==> src/rtl/aes_round_sequencer.sv <==
// Moore FSM stepping the 4x4 systolic PE array through one AES-128 block encryption.
// Latency 5*NR+3 cycles from start to done; stalls in KREQ while key_ack is low.
module aes_round_sequencer #(
   parameter int NR     = 10,
   parameter int KIDX_W = 4
) (
   input  logic              clk,
   input  logic              rst_n,
   input  logic              start,
   input  logic              abort,
   input  logic              key_ack,
   output logic              busy,
   output logic              done,
   output logic              pe_en,
   output logic [1:0]        op_sel,
   output logic              load_psum,
   output logic              shift_in_en,
   output logic              key_req,
   output logic [KIDX_W-1:0] key_idx,
   output logic [KIDX_W-1:0] round
);

   typedef enum logic [2:0] {
      S_IDLE  = 3'd0,
      S_LOAD  = 3'd1,
      S_KREQ  = 3'd2,
      S_ARK   = 3'd3,
      S_SUB   = 3'd4,
      S_SHIFT = 3'd5,
      S_MIX   = 3'd6,
      S_DONE  = 3'd7
   } state_t;

   localparam logic [1:0] OP_SUB = 2'b00;
   localparam logic [1:0] OP_ARK = 2'b01;
   localparam logic [1:0] OP_MIX = 2'b10;

   localparam logic [KIDX_W-1:0] NR_K  = KIDX_W'(NR);
   localparam logic [KIDX_W-1:0] ONE_K = KIDX_W'(1);

   state_t            state;
   state_t            state_nxt;
   logic [KIDX_W-1:0] round_q;
   logic [KIDX_W-1:0] round_nxt;
   logic              last_round;

   assign last_round = (round_q == NR_K);

   always_ff @(posedge clk or negedge rst_n) begin
      if (!rst_n) begin
         state   <= S_IDLE;
         round_q <= '0;
      end else begin
         state   <= state_nxt;
         round_q <= round_nxt;
      end
   end

   always_comb begin
      state_nxt = state;
      round_nxt = round_q;
      case (state)
         S_IDLE:  if (start) state_nxt = S_LOAD;
         S_LOAD:  state_nxt = S_KREQ;
         S_KREQ:  if (key_ack) state_nxt = S_ARK;
         S_ARK: begin
            // Round advances after its key is mixed in; it saturates at NR.
            if (last_round) begin
               state_nxt = S_DONE;
            end else begin
               state_nxt = S_SUB;
               round_nxt = round_q + ONE_K;
            end
         end
         S_SUB:   state_nxt = S_SHIFT;
         // The final round has no MixColumns step.
         S_SHIFT: state_nxt = last_round ? S_KREQ : S_MIX;
         S_MIX:   state_nxt = S_KREQ;
         S_DONE: begin
            state_nxt = S_IDLE;
            round_nxt = '0;
         end
         default: begin
            state_nxt = S_IDLE;
            round_nxt = '0;
         end
      endcase
      if (abort) begin
         state_nxt = S_IDLE;
         round_nxt = '0;
      end
   end

   // Outputs depend only on registered state and round, never on inputs.
   always_comb begin
      busy        = 1'b0;
      done        = 1'b0;
      pe_en       = 1'b0;
      op_sel      = OP_SUB;
      load_psum   = 1'b0;
      shift_in_en = 1'b0;
      key_req     = 1'b0;
      key_idx     = '0;
      case (state)
         S_IDLE: ;
         S_LOAD: begin
            busy      = 1'b1;
            pe_en     = 1'b1;
            load_psum = 1'b1;
         end
         S_KREQ: begin
            busy    = 1'b1;
            key_req = 1'b1;
            key_idx = round_q;
         end
         S_ARK: begin
            busy   = 1'b1;
            pe_en  = 1'b1;
            op_sel = OP_ARK;
         end
         S_SUB: begin
            busy  = 1'b1;
            pe_en = 1'b1;
         end
         S_SHIFT: begin
            busy        = 1'b1;
            pe_en       = 1'b1;
            shift_in_en = 1'b1;
         end
         S_MIX: begin
            busy   = 1'b1;
            pe_en  = 1'b1;
            op_sel = OP_MIX;
         end
         S_DONE: begin
            busy = 1'b1;
            done = 1'b1;
         end
         default: ;
      endcase
   end

   assign round = round_q;

endmodule

==> config.mk <==
export PLATFORM = ihp-sg13g2
export DESIGN_NAME = aes_round_sequencer
export DESIGN_NICKNAME = d
export VERILOG_FILES = /design/src/rtl/aes_round_sequencer.sv
export SDC_FILE = /design/constraint.sdc
export NUM_CORES = 1
export LEC_CHECK = 0
export BUFFER_PORTS_ARGS = -buffer_cell sg13g2_buf_2
export CAP_MARGIN = 20
export CORE_AREA = 25 25 88 91
export CTS_CLUSTER_DIAMETER = 100
export DETAILED_ROUTE_END_ITERATION = 10
export DIE_AREA = 0 0 113 116
export PLACE_DENSITY = 0.42
export SLEW_MARGIN = 20
export SYNTH_ARGS = -nofsm -noshare
export SYNTH_HDL_FRONTEND = slang
export SYNTH_SLANG_ARGS = --single-unit
==> constraint.sdc <==
create_clock -name clk -period 1.1 [get_ports clk]
set_clock_uncertainty 0.2 [all_clocks]
set_input_delay 0 -clock clk [delete_from_list [all_inputs] [get_ports clk]]
set_output_delay 0 -clock clk [all_outputs]
set_load 0.02 [all_outputs]
==> results.cfg, run 1 <==
[run_status]
status = finished, final reports clean

[timing]
final_max_slew_viol_count = 0
timing.final.ws_setup_ps = 48.5
max-slew-margin-rel_pct = 92.1
worstMarginPinSlew_ps = 198
drv_fanout = 0
rsz0062_at_grt = yes
fin_crit_sh_pct = 95.6
final_hold_viol_count = 0
period_needed_ps = 1050
setup_viol_count_final = 0
tns_ps = 0
timing.fmax_mhz = 951

[place]
hpwlAfterDp_um = 1730
place_area_mm2 = 0.00105
pre_cts_ws_ps = 65.8
io_buffers = 20
globalplace.congestion = 0.512

[run]
maxCapViolCount = 0

[setup_path]
crit_type = flop to flop
cp_max_fo = 5
arrival_ps = 870
crit_path_end_kind = flop
crit_path_start_kind = flop
cp.required_ps = 920

[hold_path]
hp-class = flop to flop

[detailed_routing]
drc_errors = 0
drt_iter0_drc = 34
ant_nets = 0
drt-wirelength-per-cell_um = 23.1
postRouteWirelength_um = 2200
dr.pass1.iters = 4
routed-via-count = 501
vias_per_cell = 5.27

[floorplanning]
start_util_pct = 21.4
core_area_mm2 = 0.00401
n_tap_cell = 0
fp.dieH_um = 116
boundaryPins = 21
dieArea_mm2 = 0.0131
die_w_um = 113
rows = 17

[power]
power_frac_seq_pct = 56.9
p_leak_nw = 182
powerDensity_mw_per_mm2 = 579
irDropWorstVdd_v = 0.00284
swShare_pct = 25.9
p_int_mw = 0.526
combPwrFrac_pct = 26.3
p_sw_mw = 0.184
power.share.clock_pct = 16.9

[global_route]
grt_pass1_vias = 530
grt_max_degree = 8
antenna_found_initial = 0
grt_overflow = 0
grt_pass1_wl_um = 3510
track_usage_pct = 2.49

[layout]
final_area_mm2 = 0.00123
multi_input_area_um2 = 439
fill_cells = 273
final_core_util_pct = 30.6
drive_gt1_share_pct = 42.1
seq_area_um2 = 350
num-nets-final = 101
num_antenna_cells = 0
syn2layout_area_growth_pct = 42.6

[cts]
cts.sinks = 7
cts_tree = done
clk_latency_ps = 150
numCtsBuffers = 3
clk_pin_slew_ps = 50
cts-root-buf = buf_2
htreeDepth = 1
clk_path_buf_depth = 2

[synthesis]
ys_seq_area_share_pct = 39.9
synth_seq_cells = 7
ys_warn_count = 1
syn_area_um2 = 860
avgSynthCellArea_um2 = 14.6
netlist_instances = 59
syn_nets = 64
ys_types = 24
[cells in the mapped netlist]
master    n  area share, %
nor4_1    2            2.5
nor3_1    3            3.2
or3_1     1            1.5
buf_4     1            1.7
a21o_1    1            1.5
nand3_1   1            1.1
nor2_1    8            6.8
and2_2    1            1.3
a21oi_1   3            3.2
inv_1     3            1.9
buf_8     1            2.7
and3_1    2            3.0
dfrbpq_1  7             40
a221oi_1  3            5.1
nand2_2   2            2.5
inv_4     2            2.5
a21oi_2   1            1.7
and2_1    5            5.3
nor4_2    1            2.5
nand2_1   5            4.2
o21ai_1   3            3.2
inv_2     1           0.84
nor2b_1   1            1.1
nand2b_1  1            1.1
[cell usage in the layout (no fill, tap or decap)]
cell / count
nor2_2: 1
nand3_1: 1
and2_2: 2
dfrbpq_1: 3
nor4_1: 2
a21o_1: 1
nor4_2: 1
a221oi_1: 3
inv_4: 2
nand2_1: 5
buf_4: 1
buf_1: 7
nor2_1: 7
a21oi_1: 3
inv_2: 1
o21ai_1: 3
nor2b_1: 1
nor3_1: 3
and3_1: 2
and2_1: 4
buf_2: 23
nand2_2: 2
inv_1: 4
dfrbpq_2: 4
or3_1: 1
dlygate4sd3_1: 4
nand2b_1: 1
a21oi_2: 1
buf_8: 2
[cells by family after synthesis]
kind of cell	synth area share, %
AND/OR/NAND/NOR	35.9
AO/OA/AOI/OAI	14.6
buffers and inverters	9.70
flip-flops	39.9
[power by group through the flow]
stage	logic [mW]	clock network (mW)	registers [mW]
global route	0.207	0.135	0.407
CTS	0.172	0.122	0.400
finish	0.187	0.120	0.404
floorplan	0.0956	0	0.409
global placement	0.162	0	0.403
detailed placement	0.161	0	0.404
[routing by layer]
layer	GRT usage (%)	part of all wire [%]	routed length [um]
Metal5	0	0	0
Metal4	0	0.14	3
Metal3	4.06	44	977
Metal2	6.08	55	1220
[cell type report]
type,instances,share of cell area [%]
clock buffers,3,2.22
clock inverters,1,0.444
inverters,6,3.70
multi-input cells,44,35.8
flip-flops and latches,7,28.6
repair buffers,34,29.3
[stage by stage]
stage | instances | hold slack (ps) | power [mW]
final | 95 | 139 | 0.710
after floorplan | 59 | -150 | 0.505
after global routing | 95 | 159 | 0.749
after CTS | 91 | 181 | 0.695
after global placement | 83 | -0.000944 | 0.565
after detailed placement | 83 | -4.30 | 0.565
[flip-flops by register name (all words and copies together) (netlist names)]
| signal | flops |
|---|---|
| round | 4 |
| state | 3 |
[final timing paths]
kind / to / from / slack, ps / cells past startpoint
worst min-delay path: round[1] / round[1] / 140 / 2
max in group asynchronous: state[1] / rst_n / 420 / 2
worst max register to register: state[1] / round[1] / 50 / 5
worst min register to register: round[1] / round[1] / 140 / 2
min in group asynchronous: round[1] / rst_n / 260 / 2
worst max-delay path: state[1] / round[1] / 50 / 5
[timing repair]
item                                   CTS  global route
resized for setup                        3             8
gates cloned                             0             0
endpoints found under the hold margin   14             0
setup buffers                            0             4
setup endpoints to repair                4            10
pin swaps                                1             2
hold buffers                             4             0
[worst max-delay path: stages (launching register included)]
cell	delay [ps]
dfrbpq_2	220
inv_4	40
nor4_2	200
buf_1	120
a21oi_1	60
nor3_1	80
(Power assumes the default switching activity.)
==> inputs of run 2 (changes only) <==
--- a/config.mk
+++ b/config.mk
@@ -5,13 +5,13 @@
 export SDC_FILE = /design/constraint.sdc
 export NUM_CORES = 1
 export LEC_CHECK = 0
-export BUFFER_PORTS_ARGS = -buffer_cell sg13g2_buf_2
 export CAP_MARGIN = 20
 export CORE_AREA = 25 25 88 91
 export CTS_CLUSTER_DIAMETER = 100
 export DETAILED_ROUTE_END_ITERATION = 10
 export DIE_AREA = 0 0 113 116
-export PLACE_DENSITY = 0.42
+export DONT_BUFFER_PORTS = 1
+export PLACE_DENSITY = 0.36
 export SLEW_MARGIN = 20
 export SYNTH_ARGS = -nofsm -noshare
 export SYNTH_HDL_FRONTEND = slang
==> results.cfg, run 2 (synthesis gave the netlist of run 1 again) <==
[layout]
final_cell_mix = buf_1 (10), nor2_1 (8), and2_1 (5), nand2_1 (5)
largest_reg_flops = 4
num-nets-final = 86
num_antenna_cells = 0
syn2layout_area_growth_pct = 25.1
multi_input_area_um2 = 434
layout_commonest_cell = buf_1
seq_area_um2 = 350
drive_gt1_share_pct = 25.0
fill_cells = 285

[cts]
cts-root-buf = buf_2
numCtsBuffers = 3
cts_tree = done
clk_path_buf_depth = 2
clk_latency_ps = 160
clk_pin_slew_ps = 50
htreeDepth = 1
cts.sinks = 7

[timing]
max-slew-margin-rel_pct = 87.0
timing.final.ws_setup_ps = 72.3
timing.fmax_mhz = 973
final_max_slew_viol_count = 0
final_hold_viol_count = 0
period_needed_ps = 1030
worstMarginPinSlew_ps = 325
fin_crit_sh_pct = 93.4
tns_ps = 0
drv_fanout = 0
rsz0062_at_grt = no
setup_viol_count_final = 0

[hold_path]
holdPathStages = 3
hp-class = input port to flop
holdPathEnd = state[0]
min_from = start

[setup_path]
crit_path_end_kind = flop
ff2ff_path_depth = 4
crit_path_start_kind = flop
arrival_ps = 840
crit_type = flop to flop
r2r-start = round[1]
reg2reg_slack_ps = 70
cp_max_fo = 4
worstReg2RegEnd = state[0]
cp.required_ps = 910

[place]
hpwlAfterDp_um = 1770
pre_cts_ws_ps = 59.6
globalplace.congestion = 0.487
io_buffers = 0

[global_route]
grt_max_degree = 9
grt_overflow = 0
antenna_found_initial = 0
grt_pass1_vias = 503
grt_pass1_wl_um = 3500
track_usage_pct = 2.54

[power]
irDropWorstVdd_v = 0.00548
powerDensity_mw_per_mm2 = 644
p_leak_nw = 188

[detailed_routing]
vias_per_cell = 5.75
dr.pass1.iters = 3
postRouteWirelength_um = 2280
ant_nets = 0
drt-wirelength-per-cell_um = 28.5
drc_errors = 0
routed-via-count = 460
drt_iter0_drc = 24

[floorplanning]
fp.dieH_um = 116
n_tap_cell = 0
dieArea_mm2 = 0.0131
die_w_um = 113
rows = 17
core_area_mm2 = 0.00401
start_util_pct = 21.4
boundaryPins = 21

[run_status]
status = finished, final reports clean

[run]
maxCapViolCount = 0
==> run 2: cell count changes in the layout (fill, tap and decap cells not counted) <==
| cell | change |
|---|---|
| buf_2 | -19 |
| buf_8 | -1 |
| buf_4 | +2 |
| nor2_2 | -1 |
| and2_1 | +1 |
| buf_1 | +3 |
| nor2_1 | +1 |
| and2_2 | -1 |
==> run 2: worst max-delay path, cell delays in order, from the launching register on <==
cell      delay, ps
dfrbpq_2        210
inv_4            30
nor4_2          210
nand2_1          90
a221oi_1        140
==> run 2: power by group <==
group	internal [mW]	switching, mW	total (mW)
logic	0.0705	0.0975	0.168
clock network	0.0567	0.0662	0.123
registers	0.381	0.0206	0.402
==> run 2: layer usage <==
metal | wire (um) | vias up | global-route usage [%]
Metal2 | 1170 | 209 | 5.87
Metal1 | - | 251 | -
Metal4 | 0 | 0 | 0
Metal5 | 0 | - | 0
Metal3 | 1110 | 0 | 4.40
==> run 2: worst max path at each step <==
| stage | startpoint | to | slack [ps] | depth (start not counted) |
|---|---|---|---|---|
| final | round[1] | state[0] | 70 | 4 |
| after global routing | round[3] | state[0] | 0.3 | 4 |
| after CTS | state[1] | done | 20 | 4 |
| after detailed placement | state[0] | round[0] | 60 | 4 |
| after global placement | round[3] | state[0] | 60 | 4 |
| after floorplan | round[3] | state[0] | 90 | 4 |
==> run 2: stage by stage <==
| step | cell area [um2] | utilization (%) | instances | power (mW) | hold slack (ps) |
|---|---|---|---|---|---|
| after floorplan | 860 | - | 59 | 0.505 | -150 |
| after global placement | 940 | 23.4 | 71 | 0.547 | -142 |
| after detailed placement | 940 | 23.4 | 71 | 0.548 | -142 |
| after CTS | 1040 | 25.9 | 79 | 0.683 | 165 |
| after global routing | 1080 | 26.8 | 80 | 0.729 | 172 |
| final | 1080 | 26.8 | 80 | 0.693 | 170 |
==> run 2: cell type report <==
cell class	count	area share, %
inverter	6	4.22
sequential	7	32.5
clock buffer	3	2.53
clock inverter	1	0.506
multi-input combinational	44	40.3
timing repair buffer	19	19.9
==> run 2: timing repair <==
action / CTS / global route
setup endpoints to repair: 2 / 10
resized for setup: 1 / 5
pin swaps: 0 / 2
endpoints found under the hold margin: 14 / 0
hold buffers: 4 / 0
setup buffers: 0 / 1
==> inputs of run 3 (changes only) <==
--- a/config.mk
+++ b/config.mk
@@ -12,6 +12,7 @@
 export DIE_AREA = 0 0 113 116
 export DONT_BUFFER_PORTS = 1
 export PLACE_DENSITY = 0.36
+export SETUP_SLACK_MARGIN = 0.3
 export SLEW_MARGIN = 20
 export SYNTH_ARGS = -nofsm -noshare
 export SYNTH_HDL_FRONTEND = slang
==> results.cfg, run 3 (synthesis gave the netlist of run 1 again) <==
[run_status]
status = finished, final reports clean

[timing]
max-slew-margin-rel_pct = 90.0
final_max_slew_viol_count = 0
rsz0062_at_grt = yes
timing.hold.ws_ps = 210
setup_viol_count_final = 0
timing.fmax_mhz = 945
final_hold_viol_count = 0
drv_fanout = 0
fin_crit_sh_pct = 96.2
timing.final.ws_setup_ps = 41.4
worstMarginPinSlew_ps = 252
period_needed_ps = 1060

[cts]
clk_latency_ps = 160
cts-root-buf = buf_2
clk_path_buf_depth = 2
cts_tree = done
numCtsBuffers = 3
cts.sinks = 7
htreeDepth = 1
clk_pin_slew_ps = 60

[global_route]
track_usage_pct = 2.72
grt_pass1_vias = 517
grt_pass1_wl_um = 3700
antenna_found_initial = 0
grt_overflow = 0
grt_max_degree = 8

[setup_path]
cp_top_family = buffers and inverters
crit_path_end_kind = flop
crit_path_start_kind = flop
cp_cell_sequence = buf_2 > buf_8 > inv_8 > buf_8 > nand2_2 > o21ai_1 > a221oi_1
cp.required_ps = 930
slowest_delay_ps = 210
cp_common_cell = buf_8
arrival_ps = 890
crit_buf_inv = 4
critPathSlowestCell = dfrbpq_2
cp_max_fo = 5
crit_type = flop to flop

[place]
dp.cells = 69
io_buffers = 0
pre_cts_ws_ps = 49.7
globalplace.congestion = 0.493
hpwlAfterDp_um = 1780
place_area_um2 = 947

[power]
p_int_mw = 0.594
p_sw_mw = 0.225
powerDensity_mw_per_mm2 = 527
combPwrFrac_pct = 34.5
power_frac_seq_pct = 50.1
finalPower_mw = 0.819
p_leak_nw = 166
power.share.clock_pct = 15.4
swShare_pct = 27.4
irDropWorstVdd_v = 0.00359

[layout]
layout_commonest_cell = buf_8
final_cells = 97
final_area_mm2 = 0.00155
fill_cells = 267
drive_gt1_share_pct = 63.9
num-nets-final = 103
syn2layout_area_growth_pct = 80.8
num_antenna_cells = 0
seq_area_um2 = 356
largest_reg_flops = 4
multi_input_area_um2 = 517
final_cell_mix = buf_8 (13), buf_2 (10), buf_1 (9)

[floorplanning]
rows = 17
die_w_um = 113
boundaryPins = 21
fp.dieH_um = 116
n_tap_cell = 0
core_area_mm2 = 0.00401
start_util_pct = 21.4
dieArea_mm2 = 0.0131

[detailed_routing]
vias_per_cell = 5.26
drc_errors = 0
postRouteWirelength_um = 2740
ant_nets = 0
dr.pass1.iters = 3
routed-via-count = 510
drt_iter0_drc = 18
drt-wirelength-per-cell_um = 28.2

[hold_path]
hp-class = input port to flop

[run]
maxCapViolCount = 0
[run 3: changes by cell type in the layout (fill, tap and decap cells not counted), sizes merged]
cell,previous run,this run
buf,18,35
[run 3: timing repair]
item                                   4_1_cts  5_1_grt
hold buffers                                 4        0
resized for setup                           25       28
pin swaps                                   11        7
gates cloned                                 0        0
setup endpoints to repair                   19       21
setup buffers                               10       10
endpoints found under the hold margin       14        0
[run 3: worst paths after layout]
kind	startpoint	endpoint	slack, ps	cells after the start
setup / recovery	state[2]	state[0]	40	7
hold / removal	abort	round[0]	210	2
setup reg to reg	state[2]	state[0]	40	7
hold reg to reg	round[1]	round[1]	220	3
max in group asynchronous	rst_n	round[2]	350	1
min in group asynchronous	rst_n	state[1]	320	1
[run 3: final cells by class]
| type | count | share of cell area (%) |
|---|---|---|
| clock buffers | 3 | 1.75 |
| clock inverters | 1 | 0.350 |
| inverters | 6 | 4.78 |
| multi-input cells | 44 | 33.3 |
| flip-flops and latches | 7 | 22.9 |
| repair buffers | 36 | 37.0 |
[run 3: power groups by stage]
stage	combinational, mW	clock (mW)	sequential, mW
3_5_place_dp	0.128	0	0.419
3_3_place_gp	0.129	0	0.418
5_1_grt	0.303	0.143	0.414
4_1_cts	0.196	0.129	0.409
6_report	0.283	0.126	0.410
2_1_floorplan	0.100	0	0.415
[run 3: routing by layer]
layer | GRT usage, % | share of wire (%) | vias to the layer above | routed length [um]
Metal2 | 6.58 | 58 | 226 | 1580
Metal1 | - | - | 284 | -
Metal4 | 0 | 0 | 0 | 0
Metal5 | 0 | 0 | - | 0
Metal3 | 4.48 | 42 | 0 | 1160
[run 3: per-stage QoR]
step | TNS (ps) | utilization (%)
after floorplan | 0 | -
after CTS | 0 | 31.3
after global placement | 0 | 23.6
after global routing | -5.41 | 38.8
final | 0 | 38.8
after detailed placement | 0 | 23.6
